**src/rtl/prescaler_ctrl.sv**
```systemverilog
// Selectable-ratio prescaler controller: divide-by-2^sel tick enable and square-wave output,
// with ratio changes accepted by handshake and applied only at the end of an output period.
module prescaler_ctrl #(
    parameter int unsigned         SEL_W     = 2,
    parameter logic [SEL_W-1:0]    RESET_SEL = '0
) (
    input  logic             clk,
    input  logic             rst,
    input  logic             run,
    input  logic             cfg_valid,
    input  logic [SEL_W-1:0] cfg_sel,
    output logic             cfg_ready,
    output logic [SEL_W-1:0] cur_sel,
    output logic             busy,
    output logic             tick,
    output logic             div_out
);

    localparam int unsigned CNT_W = 2 ** SEL_W - 1;

    typedef enum logic [1:0] {StIdle, StRun, StPend} state_e;

    state_e             state_q, state_d;
    logic [SEL_W-1:0]   cur_sel_q, cur_sel_d;
    logic [SEL_W-1:0]   pend_sel_q, pend_sel_d;
    logic [CNT_W-1:0]   cnt_q, cnt_d;
    logic               tick_q, tick_d;
    logic               div_q, div_d;
    logic [CNT_W-1:0]   term;
    logic               wrap;
    logic               hs;

    // 2^cur_sel - 1 as a mask of cur_sel low ones
    assign term      = ~({CNT_W{1'b1}} << cur_sel_q);
    assign wrap      = (cnt_q == term);
    assign cfg_ready = (state_q != StPend);
    assign busy      = (state_q == StPend);
    assign hs        = cfg_valid && cfg_ready;

    assign cur_sel = cur_sel_q;
    assign tick    = tick_q;
    assign div_out = div_q;

    always_comb begin
        state_d    = state_q;
        cur_sel_d  = cur_sel_q;
        pend_sel_d = pend_sel_q;
        cnt_d      = cnt_q;
        tick_d     = tick_q;
        div_d      = div_q;

        unique case (state_q)
            StIdle: begin
                cnt_d  = '0;
                tick_d = 1'b0;
                div_d  = 1'b0;
                if (hs) cur_sel_d = cfg_sel;
                if (run) state_d = StRun;
            end
            StRun, StPend: begin
                if (!run) begin
                    state_d = StIdle;
                    cnt_d   = '0;
                    tick_d  = 1'b0;
                    div_d   = 1'b0;
                    if (state_q == StPend) begin
                        cur_sel_d = pend_sel_q;
                    end else if (hs) begin
                        cur_sel_d = cfg_sel;
                    end
                end else if (state_q == StPend && wrap && div_q) begin
                    // Falling toggle of div_out closes the period; switch ratio here.
                    state_d   = StRun;
                    cur_sel_d = pend_sel_q;
                    cnt_d     = '0;
                    tick_d    = 1'b1;
                    div_d     = 1'b0;
                end else begin
                    if (wrap) begin
                        cnt_d  = '0;
                        tick_d = 1'b1;
                        div_d  = ~div_q;
                    end else begin
                        cnt_d  = cnt_q + CNT_W'(1);
                        tick_d = 1'b0;
                    end
                    if (hs) begin
                        pend_sel_d = cfg_sel;
                        state_d    = StPend;
                    end
                end
            end
            default: state_d = StIdle;
        endcase
    end

    always_ff @(posedge clk or posedge rst) begin
        if (rst) begin
            state_q    <= StIdle;
            cur_sel_q  <= RESET_SEL;
            pend_sel_q <= '0;
            cnt_q      <= '0;
            tick_q     <= 1'b0;
            div_q      <= 1'b0;
        end else begin
            state_q    <= state_d;
            cur_sel_q  <= cur_sel_d;
            pend_sel_q <= pend_sel_d;
            cnt_q      <= cnt_d;
            tick_q     <= tick_d;
            div_q      <= div_d;
        end
    end

endmodule

```
**config.mk**
```make
export PLATFORM = asap7
export DESIGN_NAME = prescaler_ctrl
export DESIGN_NICKNAME = d
export VERILOG_FILES = /design/src/rtl/prescaler_ctrl.sv
export SDC_FILE = /design/constraint.sdc
export NUM_CORES = 1
export LEC_CHECK = 0
export BUFFER_PORTS_ARGS = -buffer_cell BUFx3_ASAP7_75t_R
export CAP_MARGIN = 0
export CORE_MARGIN = 1
export CORE_UTILIZATION = 31
export CORNER = TC
export CTS_BUF_LIST = BUFx16f_ASAP7_75t_R
export CTS_CLUSTER_SIZE = 8
export DETAILED_ROUTE_END_ITERATION = 6
export PLACE_DENSITY = 0.59
export SKIP_LAST_GASP = 1
export SYNTH_ARGS = -nofsm -noshare
export SYNTH_HDL_FRONTEND = slang
export SYNTH_SLANG_ARGS = --single-unit
```
**constraint.sdc**
```tcl
# times in ps, capacitances in fF
create_clock -name clk -period 230 [get_ports clk]
set_input_delay 23 -clock clk [delete_from_list [all_inputs] [get_ports clk]]
set_output_delay 23 -clock clk [all_outputs]
set_load 5 [all_outputs]
```
**asap7_excerpts/config.mk**
```make
# From asap7/config.mk (excerpt)
# A value set with ?= is a default, which the design's own settings replace.
export DONT_USE_CELLS          = *x1p*_ASAP7* *xp*_ASAP7*
export DONT_USE_CELLS          += SDF* ICG*
export IO_PLACER_H             ?= M4
export IO_PLACER_V             ?= M5
export PLACE_DENSITY ?= 0.60
export MIN_ROUTING_LAYER       ?= M2
export MIN_CLK_ROUTING_LAYER   ?= M4
export MAX_ROUTING_LAYER       ?= M7
```
**asap7_excerpts/tech.lef**
```lef
# From asap7/lef/asap7_tech_1x_201209.lef (excerpt)
LAYER M1
  TYPE ROUTING ;
  DIRECTION VERTICAL ;
  PITCH 0.036 ;
  WIDTH 0.018 ;
END M1
LAYER M2
  TYPE ROUTING ;
  DIRECTION HORIZONTAL ;
  WIDTH 0.018 ;
  PITCH 0.045 0.036 ;
END M2
LAYER M3
  TYPE ROUTING ;
  DIRECTION VERTICAL ;
  PITCH 0.036 ;
  WIDTH 0.018 ;
END M3
LAYER M4
  TYPE ROUTING ;
  DIRECTION HORIZONTAL ;
  PITCH 0.048 ;
  WIDTH 0.024 ;
END M4
LAYER M5
  TYPE ROUTING ;
  DIRECTION VERTICAL ;
  PITCH 0.048 ;
  WIDTH 0.024 ;
END M5
LAYER M6
  TYPE ROUTING ;
  DIRECTION HORIZONTAL ;
  PITCH 0.064 ;
  WIDTH 0.032 ;
END M6
LAYER M7
  TYPE ROUTING ;
  DIRECTION VERTICAL ;
  PITCH 0.064 ;
  WIDTH 0.032 ;
  TYPE ROUTING ;
  DIRECTION VERTICAL ;
END M7
# From asap7/lef/asap7sc7p5t_28_R_1x_220121a.lef (excerpt)
SITE asap7sc7p5t
  CLASS CORE ;
  SIZE 0.054 BY 0.270 ;
END asap7sc7p5t
```
**asap7_excerpts/setRC.tcl**
```tcl
# From asap7/setRC.tcl (excerpt)
# Resistance in kohm and capacitance in fF, per um of wire. Final timing uses extracted values instead.
set_layer_rc -layer M2 -resistance 4.62311E-02 -capacitance 1.84542E-01
set_layer_rc -layer M3 -resistance 3.63251E-02 -capacitance 1.53955E-01
set_layer_rc -layer M4 -resistance 2.03083E-02 -capacitance 1.89434E-01
set_layer_rc -layer M5 -resistance 1.93005E-02 -capacitance 1.71593E-01
set_layer_rc -layer M6 -resistance 1.18619E-02 -capacitance 1.76146E-01
set_layer_rc -layer M7 -resistance 1.25311E-02 -capacitance 1.47030E-01
set_wire_rc -signal -resistance 3.23151E-02 -capacitance 1.73323E-01
set_wire_rc -clock -resistance 5.13971E-02 -capacitance 1.44549E-01
```
**asap7_excerpts/cells.lib**
```liberty
/* An excerpt, not the whole library; the values are those that the flow read. Cells: for some kinds
   of gate, the type with the most total area after synthesis of the first run. Some cells of the
   worst setup path after layout of the first run are included. Some of that path's arcs have their
   delay table, with only the index points near the path's slews and loads. Where several tables fit
   an arc's edges, the slowest sets its delay; tables that set no delay on this path are left out.
   All files have the units and conditions of the first. Everything else is left out. */
/* asap7/lib/NLDM/asap7sc7p5t_AO_RVT_TT_nldm_211120.lib.gz */
library (asap7sc7p5t_AO_RVT_TT_nldm_211120) {
  delay_model : table_lookup;
  capacitive_load_unit (1,ff);
  leakage_power_unit : "1pW";
  time_unit : "1ps";
  voltage_unit : "1V";
  input_threshold_pct_fall : 50;
  input_threshold_pct_rise : 50;
  nom_temperature : 25;
  nom_voltage : 0.7;
  output_threshold_pct_fall : 50;
  output_threshold_pct_rise : 50;
  slew_lower_threshold_pct_fall : 10;
  slew_lower_threshold_pct_rise : 10;
  slew_upper_threshold_pct_fall : 90;
  slew_upper_threshold_pct_rise : 90;
  operating_conditions (PVT_0P7V_25C) {
    process : 1;
    temperature : 25;
    voltage : 0.7;
  }
  lu_table_template (delay_template_7x7_x1) {
    variable_1 : input_net_transition;
    variable_2 : total_output_net_capacitance;
  }
  cell (AO21x1_ASAP7_75t_R) {
    area : 0.08748;
    leakage_power () {
      value : 121.333;
    }
    pin (Y) {
      direction : output;
      function : "(A1 * A2) + (B)";
      max_capacitance : 46.08;
    }
    pin (A1) {
      direction : input;
      capacitance : 0.556025;
      rise_capacitance : 0.556025;
      fall_capacitance : 0.547479;
    }
    pin (A2) {
      direction : input;
      capacitance : 0.57002;
      rise_capacitance : 0.57002;
      fall_capacitance : 0.56961;
    }
    pin (B) {
      direction : input;
      capacitance : 0.570737;
      rise_capacitance : 0.56451;
      fall_capacitance : 0.570737;
    }
  }
  cell (AO221x2_ASAP7_75t_R) {
    area : 0.16038;
    pin (Y) {
      direction : output;
      function : "(A1 * A2) + (B1 * B2) + (C)";
      max_capacitance : 92.16;
      timing () {
        related_pin : "C";
        timing_sense : positive_unate;
        timing_type : combinational;
        when : "(A1 * !A2 * !B1 * !B2)";
        cell_rise (delay_template_7x7_x1) {
          index_1 ("5, 10, 20");
          index_2 ("1.44, 2.88, 5.76");
          values ( \
            "20.6989, 24.2393, 30.4424", \
            "22.423, 25.9632, 32.172", \
            "25.9611, 29.4752, 35.6815" \
          );
        }
      }
    }
    pin (A1) {
      direction : input;
      capacitance : 0.47135;
      rise_capacitance : 0.464397;
      fall_capacitance : 0.47135;
    }
    pin (A2) {
      direction : input;
      capacitance : 0.437134;
      rise_capacitance : 0.435145;
      fall_capacitance : 0.437134;
    }
    pin (B1) {
      direction : input;
      capacitance : 0.517559;
      rise_capacitance : 0.51737;
      fall_capacitance : 0.517559;
    }
    pin (B2) {
      direction : input;
      capacitance : 0.484716;
      rise_capacitance : 0.484716;
      fall_capacitance : 0.479205;
    }
    pin (C) {
      direction : input;
      capacitance : 0.481283;
      rise_capacitance : 0.474707;
      fall_capacitance : 0.481283;
    }
  }
}
/* asap7/lib/NLDM/asap7sc7p5t_SEQ_RVT_TT_nldm_220123.lib */
library (asap7sc7p5t_SEQ_RVT_TT_nldm_220123) {
  lu_table_template (delay_template_7x7) {
    variable_1 : input_net_transition;
    variable_2 : total_output_net_capacitance;
  }
  cell (DFFASRHQNx1_ASAP7_75t_R) {
    area : 0.37908;
    leakage_power () {
      value : 288.555;
    }
    pin (QN) {
      direction : output;
      function : "IQN";
      max_capacitance : 46.08;
      timing () {
        related_pin : "CLK";
        timing_sense : non_unate;
        timing_type : rising_edge;
        cell_fall (delay_template_7x7) {
          index_1 ("5, 10");
          index_2 ("1.44, 2.88, 5.76");
          values ( \
            "58.133, 67.2161, 80.6453", \
            "59.8579, 68.9454, 82.3745" \
          );
        }
      }
    }
    pin (CLK) {
      direction : input;
      capacitance : 0.462899;
      rise_capacitance : 0.462899;
      fall_capacitance : 0.461096;
    }
    pin (D) {
      direction : input;
      capacitance : 0.561679;
      rise_capacitance : 0.561679;
      fall_capacitance : 0.558755;
    }
    pin (RESETN) {
      direction : input;
      capacitance : 0.73979;
      rise_capacitance : 0.73979;
      fall_capacitance : 0.737324;
    }
    pin (SETN) {
      direction : input;
      capacitance : 1.07945;
      rise_capacitance : 1.07724;
      fall_capacitance : 1.07945;
    }
    ff (IQN,IQNN) {
      clear : "!SETN";
      clocked_on : "CLK";
      next_state : "!D";
      preset : "!RESETN";
    }
  }
}
/* asap7/lib/NLDM/asap7sc7p5t_SIMPLE_RVT_TT_nldm_211120.lib.gz */
library (asap7sc7p5t_SIMPLE_RVT_TT_nldm_211120) {
  lu_table_template (delay_template_7x7_x1) {
    variable_1 : input_net_transition;
    variable_2 : total_output_net_capacitance;
  }
  cell (AND3x2_ASAP7_75t_R) {
    area : 0.10206;
    pin (Y) {
      direction : output;
      function : "(A * B * C)";
      max_capacitance : 92.16;
      timing () {
        related_pin : "A";
        timing_sense : positive_unate;
        timing_type : combinational;
        cell_rise (delay_template_7x7_x1) {
          index_1 ("20, 40");
          index_2 ("1.44, 2.88");
          values ( \
            "31.0709, 35.2807", \
            "36.7671, 40.9843" \
          );
        }
      }
    }
    pin (A) {
      direction : input;
      capacitance : 0.590458;
      rise_capacitance : 0.589166;
      fall_capacitance : 0.590458;
    }
    pin (B) {
      direction : input;
      capacitance : 0.550805;
      rise_capacitance : 0.550805;
      fall_capacitance : 0.539369;
    }
    pin (C) {
      direction : input;
      capacitance : 0.584114;
      rise_capacitance : 0.584114;
      fall_capacitance : 0.571866;
    }
  }
  cell (NAND2x1_ASAP7_75t_R) {
    area : 0.08748;
    leakage_power () {
      value : 91.2355;
    }
    pin (Y) {
      direction : output;
      function : "(!A) + (!B)";
      max_capacitance : 46.08;
    }
    pin (A) {
      direction : input;
      capacitance : 0.990183;
      rise_capacitance : 0.990183;
      fall_capacitance : 0.953971;
    }
    pin (B) {
      direction : input;
      capacitance : 0.990331;
      rise_capacitance : 0.988843;
      fall_capacitance : 0.990331;
    }
  }
  cell (XNOR2x1_ASAP7_75t_R) {
    area : 0.17496;
    pin (Y) {
      direction : output;
      function : "(A * B) + (!A * !B)";
      max_capacitance : 46.08;
      timing () {
        related_pin : "A";
        timing_sense : positive_unate;
        timing_type : combinational;
        when : "B";
        cell_fall (delay_template_7x7_x1) {
          index_1 ("40, 80");
          index_2 ("0.72, 1.44");
          values ( \
            "27.9816, 30.2574", \
            "35.312, 37.8061" \
          );
        }
      }
    }
    pin (A) {
      direction : input;
      capacitance : 1.51956;
      rise_capacitance : 1.48636;
      fall_capacitance : 1.51956;
    }
    pin (B) {
      direction : input;
      capacitance : 1.51635;
      rise_capacitance : 1.50544;
      fall_capacitance : 1.51635;
    }
  }
}
```
### Cells and area after synthesis of the first run, for the excerpt's cell types

Cells by type:

| library cell | count | area (µm²) |
|---|---|---|
| DFFASRHQNx1 | 11 | 4.170 |
| NAND2x1 | 9 | 0.787 |
| AO21x1 | 7 | 0.612 |
| XNOR2x1 | 2 | 0.350 |
| AND3x2 | 2 | 0.204 |
| AO221x2 | 1 | 0.160 |
| other types (23) | 48 | 4.680 |
| total | 80 | 10.964 |

### Worst setup path after layout of the first run, arc by arc

Loads are pin plus wire capacitance. Wire resistance can move a delay away from a plain table lookup.

| launch | value |
|---|---|
| path type | register to register |
| clock arrival at the launching flip-flop | 35.3 ps |

Arcs:

| library cell | arc | edges | wire delay to the input (ps) | input slew (ps) | output load (fF) | arc delay (ps) |
|---|---|---|---|---|---|---|
| DFFASRHQNx1 | CLK -> QN | rise -> fall | 0.0 | 8.3 | 4.20 | 74.4 |
| XNOR2x1 | A -> Y | fall -> fall | 0.3 | 48.6 | 1.15 | 30.9 |
| AOI22x1 | A1 -> Y | fall -> rise | 0.1 | 18.0 | 3.77 | 27.9 |
| AND4x1 | D -> Y | rise -> rise | 0.5 | 43.6 | 0.54 | 34.0 |
| AO221x2 | C -> Y | rise -> rise | 0.0 | 13.6 | 2.75 | 26.8 |
| AND3x2 | A -> Y | rise -> rise | 0.2 | 21.3 | 0.63 | 29.1 |

| at the end point | value |
|---|---|
| data arrival time | 259.5 ps |
| data required time | 247.7 ps |
| setup slack | -11.8 ps |

==> results of run 1 <==
-- cell families (layout without fill, tap and decap cells) --
kind of cell    count (synthesis)  after routing
compound gates                 20             20
other cells                     1             11
buf+inv                        12             32
xor+xnor                        4              4
simple gates                   32             32
flops                          11             11
-- cell usage after synthesis --
library cell	count
TIEHIx1	1
OR5x1	1
XOR2x2	2
XNOR2x1	2
NOR3x1	1
AOI22x1	1
AND3x1	3
BUFx3	1
AO221x2	1
OAI21x1	3
AOI211x1	1
BUFx6f	1
AND2x2	2
AO21x1	7
BUFx2	1
NAND2x1	9
INVx2	1
OA211x2	1
AND4x1	3
AO32x1	2
AND3x2	2
INVx1	8
AND2x4	3
DFFASRHQNx1	11
NOR2x1	2
OR3x1	3
OR2x2	3
OA21x2	3
AOI21x1	1
-- how the worst max path moves through the flow --
stage / startpoint / to / cells after the start
finish: cnt_q[0]$_DFFE_PP0P_ / cnt_q[1]$_DFFE_PP0P_ / 5
global placement: cnt_q[0]$_DFFE_PP0P_ / cnt_q[1]$_DFFE_PP0P_ / 5
detailed placement: cnt_q[0]$_DFFE_PP0P_ / cnt_q[1]$_DFFE_PP0P_ / 5
floorplan: cur_sel[0]$_DFFE_PP0P_ / cnt_q[1]$_DFFE_PP0P_ / 5
CTS: cnt_q[0]$_DFFE_PP0P_ / cnt_q[1]$_DFFE_PP0P_ / 5
global route: cnt_q[0]$_DFFE_PP0P_ / cnt_q[1]$_DFFE_PP0P_ / 5
-- cell type report --
cell class                 count  share of cell area, %
tie                           11                   3.19
tap                           42                   8.13
timing repair buffer          19                   11.0
inverter                       9                   2.81
sequential                    11                   27.7
clock buffer                   3                   6.39
multi-input combinational     56                   40.5
clock inverter                 1                  0.290
-- cell usage in the layout (no fill, tap or decap) --
cell	n
BUFx16f	3
XNOR2x1	2
NOR3x1	1
DFFASRHQNx1	11
AO32x1	2
XOR2x2	2
OAI21x1	3
TIEHIx1	11
AND3x1	3
AO221x2	1
AOI211x1	1
OA21x2	3
NAND2x2	1
AOI21x1	1
OR2x2	3
OR5x1	1
OA211x2	1
AND2x4	3
AND3x2	2
NAND2x1	8
INVx1	8
AO21x1	7
NOR2x1	2
OR3x1	3
AND4x1	3
AND2x2	2
BUFx3	19
AOI22x1	1
INVx2	2
-- metrics by stage --
stage	setup TNS [ps]	worst slack, ps	utilization [%]
3_3_place_gp	-24.4	-10.3	41.7
3_5_place_dp	-52.5	-14.6	41.7
5_1_grt	-85.1	-16.1	45.1
4_1_cts	-47.6	-13.3	44.7
2_1_floorplan	-9.72	-7.61	-
6_report	-45.4	-11.8	45.1
-- timing repair --
action	4_1_cts	5_1_grt
pin swaps	4	3
endpoints found under the hold margin	0	0
setup buffers	0	1
endpoints found under the setup margin	7	8
resized for setup	0	1
-- registers in the layout, indices dropped and copies added (netlist names) --
| name | cells |
|---|---|
| tick | 1 |
| cur_sel | 2 |
| cnt_q | 3 |
| state_q | 2 |
| pend_sel_q | 2 |
| div_out | 1 |
-- worst reg2reg max path: stages (launching register included) --
cell,delay [ps]
DFFASRHQNx1,74
XNOR2x1,31
AOI22x1,28
AND4x1,34
AO221x2,27
AND3x2,29
-- power groups by stage --
stage / Sequential [mW] / Clock, mW / Combinational (mW)
2_1_floorplan: 0.0695 / 0 / 0.0776
3_3_place_gp: 0.0696 / 0 / 0.0989
3_5_place_dp: 0.0700 / 0 / 0.0999
4_1_cts: 0.0694 / 0.120 / 0.100
5_1_grt: 0.0702 / 0.123 / 0.109
6_report: 0.0692 / 0.118 / 0.104
-- metal layers --
layer / routed length [um] / vias up / track usage [%] / share of wire [%]
M1: - / 320 / - / -
M2: 83 / 437 / 9.27 / 41
M3: 97 / 25 / 8.77 / 48
M4: 13 / 10 / 2.25 / 6.4
M5: 9 / 0 / 2.55 / 4.4
M6: 0 / 0 / 0 / 0
M7: 0 / - / 0 / 0
==> impl_metrics.json, run 1 <==
{
  "whs_ps": 8.24,
  "clkTransAtPathRegs_ps": 8,
  "slew_headroom_pct": 70.0,
  "yosysTopAreaCellShare_pct": 38.0,
  "clk_latency_ps": 36,
  "die-area_sq_um": 63.2,
  "setup_ws_ps": -11.8,
  "synth_xor_area_share_pct": 6.12,
  "cts_max_level": 1,
  "critPathLaunchType": "flip-flop",
  "numCtsBuffers": 3,
  "multiInputGateArea_sq_um": 6.09,
  "violations": "setup timing",
  "sw_frac_of_total_pct": 31.1,
  "drv_slew": 0,
  "final_area_sq_um": 15.1,
  "hold_buffers": 0,
  "slowest_delay_ps": 74,
  "viasPerCell": 5.21,
  "grt-ovfl-total": 0,
  "hold_violations": 0,
  "syn2layout_area_growth_pct": 37.4,
  "place.port_buffers": 11,
  "power.share.clock_pct": 40.5,
  "synth-simple-area-share_pct": 28.7,
  "synth_warnings": 1,
  "peakVddDrop_v": 0.0106,
  "p_total_uw": 292,
  "grt_pass1_wl_um": 342,
  "place_area_sq_um": 13.9,
  "synth_compound_area_share_pct": 20.2,
  "grt_pass1_vias": 784,
  "synthTopCellsByArea": "DFFASRHQNx1, NAND2x1, AO21x1",
  "period_share_pct": 105,
  "cp-end-kind": "flip-flop",
  "layout-drive-gt1-share_pct": 38.2,
  "timing_worst_setup_path_type": "flip-flop to flip-flop",
  "setup_viol": 8,
  "ys_types": 29,
  "drc_errors": 0,
  "initial_core_util_pct": 32.9,
  "max-clock-path-buffers": 2,
  "synth-seq-cells": 11,
  "vias": 792,
  "clock_tree.root_cell": "BUFx16f",
  "reg2regPathDepth": 5,
  "cp_cell_sequence": "XNOR2x1 -> AOI22x1 -> AND4x1 -> AO221x2 -> AND3x2",
  "grt_usage_pct": 4.62,
  "fin_worst_skew_ps": 1.52,
  "regToRegStartpoint": "cnt_q[0]$_DFFE_PP0P_",
  "r2r_slack_ps": -12,
  "drv_cap": 0,
  "coreArea_sq_um": 33.4,
  "cts_tree": "done",
  "netlist_area_sq_um": 11.0,
  "cp_num_buf_inv": 0,
  "required_ps": 248,
  "avgSynthCellArea_sq_um": 0.137,
  "arrival_ps": 260,
  "grt_max_degree": 12,
  "drt_iter0_drc": 34,
  "seqPwrFrac_pct": 23.7,
  "switching_power_uw": 91.0,
  "min_path_type": "primary input to asynchronous set/reset pin",
  "rsz0062_at_grt": "yes",
  "routed_wl_um": 203,
  "syn_inst": 80,
  "yosysTopAreaCell": "DFFASRHQNx1",
  "synth-seq-area-share_pct": 38.0,
  "cpLargestDelayFamily": "flip-flops",
  "p_leak_nw": 11.8,
  "clock_sinks": 11,
  "post-route-min-period_ps": 242,
  "p_int_uw": 201,
  "fp.dieH_um": 7.95,
  "tightest_slew_ps": 96.1,
  "worstReg2RegEnd": "cnt_q[1]$_DFFE_PP0P_",
  "place_hpwl_um": 158,
  "seq_area_sq_um": 4.17,
  "die_w_um": 7.95,
  "dpl.cell_count": 147,
  "cellPowerDensity_nw_per_um2": 19400,
  "wl_per_cell_um": 1.34,
  "final_nets": 117,
  "path_max_fanout": 5,
  "drtAntennaViolNets": 0,
  "status": "finished, violations left",
  "slowest_stage": "DFFASRHQNx1",
  "fillers": 181,
  "fmax_mhz": 4140,
  "num_rows": 21,
  "fin_cells": 152,
  "ioPinCount": 12,
  "synth_comb_area_leader": "simple AND/OR/NAND/NOR gates",
  "pwr-share-comb_pct": 35.8,
  "n_antenna_cell": 0,
  "synth_fa_ha_area_share_pct": 0,
  "globalplace.congestion": 0.484,
  "drtPass1Iterations": 3
}
No activity file was read; power rests on OpenSTA's default activity.
==> inputs of run 2 (changes only) <==
CTS_BUF_LIST = not set   (was BUFx16f_ASAP7_75t_R)
==> run 2 against run 1 <==
Net effect:
- the flow finishes with violations (hold timing, setup timing)
- via count fell by 1.0%
- worst setup slack got worse by 0.87 ps
- power is 27% lower
- clock power is 69% lower
- routed wire length down 2.0%
- fmax down 0.36%
- sequential share of layout area rose by 0.86 points
- critical endpoint unchanged
- register-to-register slack barely moved
- sequential cell count unchanged
- sequential power down 1%
- die area is the same
==> impl_metrics.json, run 2 (synthesis results as in run 1) <==
{
  "seq_area_sq_um": 4.17,
  "timing_worst_setup_path_type": "flip-flop to flip-flop",
  "die_w_um": 7.95,
  "slowest_delay_ps": 79,
  "period_share_pct": 105,
  "use_m3_pct": 8.72,
  "cts_max_level": 1,
  "place_hpwl_um": 158,
  "status": "finished, violations left",
  "numCtsBuffers": 3,
  "slowest_stage": "DFFASRHQNx1",
  "cellPowerDensity_nw_per_um2": 14500,
  "grt_usage_pct": 4.41,
  "regToRegStartpoint": "cnt_q[0]$_DFFE_PP0P_",
  "whs_ps": -0.507,
  "viasPerCell": 5.06,
  "setup_viol": 8,
  "fin_worst_skew_ps": 2.28,
  "clock_tree.root_cell": "BUFx2",
  "clock_sinks": 11,
  "regMostFlops": "cnt_q",
  "drtAntennaViolNets": 0,
  "p_leak_nw": 10.9,
  "min_path_type": "primary input to asynchronous set/reset pin",
  "grt.m4_usage_pct": 2.05,
  "layout_commonest_cell": "BUFx3",
  "grt_pass1_vias": 783,
  "final_nets": 120,
  "initial_core_util_pct": 32.9,
  "critPathLaunchType": "flip-flop",
  "final_cell_mix": "BUFx3, DFFASRHQNx1, TIEHIx1",
  "utilization_pct": 43.8,
  "top_usage_layer": "M2",
  "globalplace.congestion": 0.484,
  "routed_wl_um": 199,
  "cpLargestDelayFamily": "flip-flops",
  "fmax_mhz": 4120,
  "post-route-min-period_ps": 243,
  "fp.dieH_um": 7.95,
  "place.port_buffers": 11,
  "setup_ws_ps": -12.6,
  "layout-drive-gt1-share_pct": 40.7,
  "m3WireLength_um": 94,
  "m2_length_um": 84,
  "drc_errors": 0,
  "wl_per_cell_um": 1.28,
  "required_ps": 256,
  "ioPinCount": 12,
  "grt_max_degree": 12,
  "m4_length_um": 13,
  "cp-end-kind": "flip-flop",
  "slew_headroom_pct": 69.9,
  "multiInputGateArea_sq_um": 6.09,
  "rsz0062_at_grt": "yes",
  "use_m2_pct": 9.20,
  "clkTransAtPathRegs_ps": 22,
  "die-area_sq_um": 63.2,
  "clk_latency_ps": 40,
  "cts_tree": "done",
  "max-clock-path-buffers": 2,
  "drv_slew": 0,
  "cp_cell_sequence": "XNOR2x1 -> AOI22x1 -> AND4x1 -> AO221x2 -> AND3x2",
  "arrival_ps": 268,
  "vias": 784,
  "cp_num_buf_inv": 0,
  "grt-ovfl-total": 0,
  "fillers": 186,
  "startpoint": "cnt_q[0]$_DFFE_PP0P_",
  "finalSetupTns_ps": -38.6,
  "largest_register_ffs": 3,
  "n_antenna_cell": 0,
  "tightest_slew_ps": 96.3,
  "violations": "hold timing, setup timing",
  "num_rows": 21,
  "hold_violations": 10,
  "pre_cts_slack_ps": -14.6,
  "drtPass1Iterations": 3,
  "p_total_uw": 212,
  "drt_iter0_drc": 9,
  "drv_cap": 0,
  "grt_pass1_wl_um": 337,
  "syn2layout_area_growth_pct": 33.2,
  "peakVddDrop_v": 0.00611,
  "coreArea_sq_um": 33.4,
  "path_max_fanout": 5
}
==> run 2: cell types whose count changed in the layout (fill, tap and decap cells not counted) <==
| cell | before | now |
|---|---|---|
| INVx1 | 8 | 7 |
| BUFx16f | 3 | 0 |
| BUFx2 | 0 | 4 |
| BUFx3 | 19 | 22 |
==> run 2: what timing repair did <==
action / CTS / global route
setup buffers: 1 / 3
hold buffers: 0 / 0
pin swaps: 4 / 3
gates cloned: 0 / 0
gates resized for setup: 0 / 1
endpoints found under the setup margin: 8 / 9
==> run 2: layer usage <==
| layer | part of all wire (%) | up-vias |
|---|---|---|
| M3 | 47 | 27 |
| M6 | 0 | 0 |
| M4 | 6.5 | 10 |
| M7 | 0 | - |
| M2 | 42 | 421 |
| M5 | 3.5 | 0 |
| M1 | - | 326 |
==> run 2: final cells by class <==
cell class / instances / share of cell area [%]
multi-input cells: 56 / 41.7
flip-flops and latches: 11 / 28.5
repair buffers: 22 / 13.2
well taps: 42 / 8.38
tie cells: 11 / 3.29
inverters: 9 / 2.89
clock buffers: 4 / 2.00
==> run 2: power breakdown <==
group / switching (mW) / leakage, nW / total, mW / internal [mW]
Clock: 0.0193 / 0.273 / 0.0369 / 0.0176
Combinational: 0.0522 / 8.87 / 0.107 / 0.0545
Sequential: 0.0115 / 1.79 / 0.0682 / 0.0567
==> run 2: path summary, 6_finish.rpt <==
check                      cells after the start  slack [ps]                   endpoint
max in group asynchronous                      2         209        div_out$_DFFE_PP0P_
max                                            5         -13       cnt_q[1]$_DFFE_PP0P_
min in group clk                               2           4  pend_sel_q[1]$_DFFE_PP0P_
min                                            2        -0.5     cur_sel[1]$_DFFE_PP0P_
max reg2reg                                    5         -13       cnt_q[1]$_DFFE_PP0P_
min reg2reg                                    2          70  pend_sel_q[0]$_DFFE_PP0P_
==> run 2: per-stage QoR <==
stage | std cells | cell area, sq um
final | 155 | 14.6
after global routing | 155 | 14.6
after CTS | 152 | 14.3
after detailed placement | 147 | 13.9
after global placement | 147 | 13.9
after floorplan | 90 | 11.4
==> inputs of run 3 (changes only) <==
clock period = 210 ps   (was 230 ps; I/O delays follow)
==> run 3 against run 2 <==
Net effect:
- the flow finishes with violations (setup timing)
- largest power group unchanged
- power is 13% higher
- register-to-register slack worse by 19 ps
- critical path type unchanged
- first-iteration DRC count grew 140%
- non-clock buffer count increased by 10
- worst setup slack worse by 19 ps
- critical path depth unchanged
- clock-buffer cell count unchanged
- global-route usage increased by 0.37 points
- fmax grew 0.46%
- sequential power rose by 9.2%
- clock skew is 0.21 ps higher
- largest cell class unchanged
==> impl_metrics.json, run 3 (synthesis results as in run 1) <==
{
  "place.port_buffers": 11,
  "slowest_delay_ps": 78,
  "wl_per_cell_um": 1.27,
  "place_area_sq_um": 14.6,
  "regMostFlops": "cnt_q",
  "setup_viol": 10,
  "arrival_ps": 265,
  "final_area_sq_um": 15.8,
  "drtPass1Iterations": 3,
  "coreArea_sq_um": 33.4,
  "drt_iter0_drc": 22,
  "num_rows": 21,
  "cts_tree": "done",
  "grt-ovfl-total": 0,
  "final_nets": 130,
  "fillers": 171,
  "pre_cts_slack_ps": -33.2,
  "grt_pass1_vias": 871,
  "max-clock-path-buffers": 2,
  "sw_frac_of_total_pct": 39.1,
  "hold_violations": 0,
  "drc_errors": 0,
  "p_total_uw": 240,
  "clkTransAtPathRegs_ps": 22,
  "slowest_stage": "DFFASRHQNx1",
  "multiInputGateArea_sq_um": 6.33,
  "finalSetupTns_ps": -231,
  "layout-drive-gt1-share_pct": 48.8,
  "place_hpwl_um": 160,
  "p_leak_nw": 13.1,
  "fp.dieH_um": 7.95,
  "grt_pass1_wl_um": 373,
  "min_path_type": "primary input to flip-flop",
  "dpl.cell_count": 155,
  "critPathLaunchType": "flip-flop",
  "m3WireLength_um": 103,
  "initial_core_util_pct": 32.9,
  "die_w_um": 7.95,
  "viasPerCell": 5.19,
  "cellPowerDensity_nw_per_um2": 15200,
  "fin_cells": 165,
  "power.share.clock_pct": 17.1,
  "routed_wl_um": 209,
  "cts_max_level": 1,
  "clk_latency_ps": 40,
  "switching_power_uw": 93.9,
  "grt_usage_pct": 4.78,
  "numCtsBuffers": 3,
  "drtAntennaViolNets": 0,
  "ioPinCount": 12,
  "clock_tree.root_cell": "BUFx2",
  "syn2layout_area_growth_pct": 44.4,
  "seq_area_sq_um": 4.17,
  "final_cell_mix": "BUFx3, DFFASRHQNx1, TIEHIx1",
  "required_ps": 234,
  "drv_cap": 0,
  "fin_worst_skew_ps": 2.49,
  "status": "finished, violations left",
  "seqPwrFrac_pct": 31.0,
  "globalplace.congestion": 0.480,
  "timing_worst_setup_path_type": "flip-flop to flip-flop",
  "cp_cell_sequence": "XNOR2x1 -> AOI22x1 -> AND4x1 -> AO221x2 -> AND3x2",
  "grt_max_degree": 12,
  "path_max_fanout": 4,
  "p_int_uw": 146,
  "pwr-share-comb_pct": 51.9,
  "tightest_slew_ps": 100,
  "drv_slew": 0,
  "n_antenna_cell": 0,
  "fmax_mhz": 4140,
  "setup_ws_ps": -31.5,
  "slew_headroom_pct": 68.7,
  "m4_length_um": 17,
  "period_share_pct": 115,
  "vias": 857,
  "rsz0062_at_grt": "yes",
  "post-route-min-period_ps": 242,
  "largest_register_ffs": 3,
  "violations": "setup timing",
  "layout_commonest_cell": "BUFx3",
  "peakVddDrop_v": 0.00689,
  "clock_sinks": 11,
  "m2_length_um": 83,
  "die-area_sq_um": 63.2,
  "cp-end-kind": "flip-flop"
}
run 3: layer usage:
metal	GRT usage (%)	vias to the layer above	part of all wire (%)
M6	0	0	0
M2	10.2	473	40
M5	1.42	0	1.9
M1	-	344	-
M3	9.72	32	49
M7	0	-	0
M4	2.05	8	8.1
run 3: path summary, 6_finish.rpt:
kind / from / end / cells after the start / slack (ps)
min in group asynchronous: rst / cur_sel[0]$_DFFE_PP0P_ / 3 / 15
min reg2reg: pend_sel_q[1]$_DFFE_PP0P_ / pend_sel_q[1]$_DFFE_PP0P_ / 2 / 71
min: cfg_sel[0] / pend_sel_q[0]$_DFFE_PP0P_ / 2 / 1
max: cnt_q[0]$_DFFE_PP0P_ / cnt_q[1]$_DFFE_PP0P_ / 5 / -32
max in group asynchronous: rst / tick$_DFFE_PP0P_ / 3 / 172
max reg2reg: cnt_q[0]$_DFFE_PP0P_ / cnt_q[1]$_DFFE_PP0P_ / 5 / -32
run 3: timing repair:
| action | CTS | global route |
|---|---|---|
| setup buffers | 5 | 1 |
| pin swaps | 6 | 3 |
| endpoints found under the hold margin | 5 | 0 |
| hold buffers | 1 | 0 |
| setup endpoints to repair | 10 | 13 |
| resized for setup | 3 | 6 |
run 3: metrics by stage:
stage          hold WS (ps)  utilization, %
2_1_floorplan          22.6               -
3_3_place_gp           46.5            43.8
3_5_place_dp           47.2            43.8
4_1_cts                1.30            46.7
5_1_grt               0.779            47.4
6_report               1.15            47.4
run 3: area by class of cell:
type / count / area share [%]
multi-input combinational: 56 / 40.0
clock buffer: 4 / 1.84
tap: 42 / 7.73
timing repair buffer: 32 / 18.1
tie: 11 / 3.04
sequential: 11 / 26.3
inverter: 9 / 2.95
run 3: power by group through the flow:
stage	logic, mW	clock network (mW)	registers (mW)
3_3_place_gp	0.112	0	0.0764
2_1_floorplan	0.0850	0	0.0763
5_1_grt	0.131	0.0428	0.0756
4_1_cts	0.123	0.0418	0.0746
6_report	0.125	0.0410	0.0745
3_5_place_dp	0.113	0	0.0768
run 3: critical path, delay by kind of cell, from the launching register on:
kind,cells,cell delay [ps]
xor+xnor,1,31
flops,1,78
simple gates,2,63
compound gates,2,52
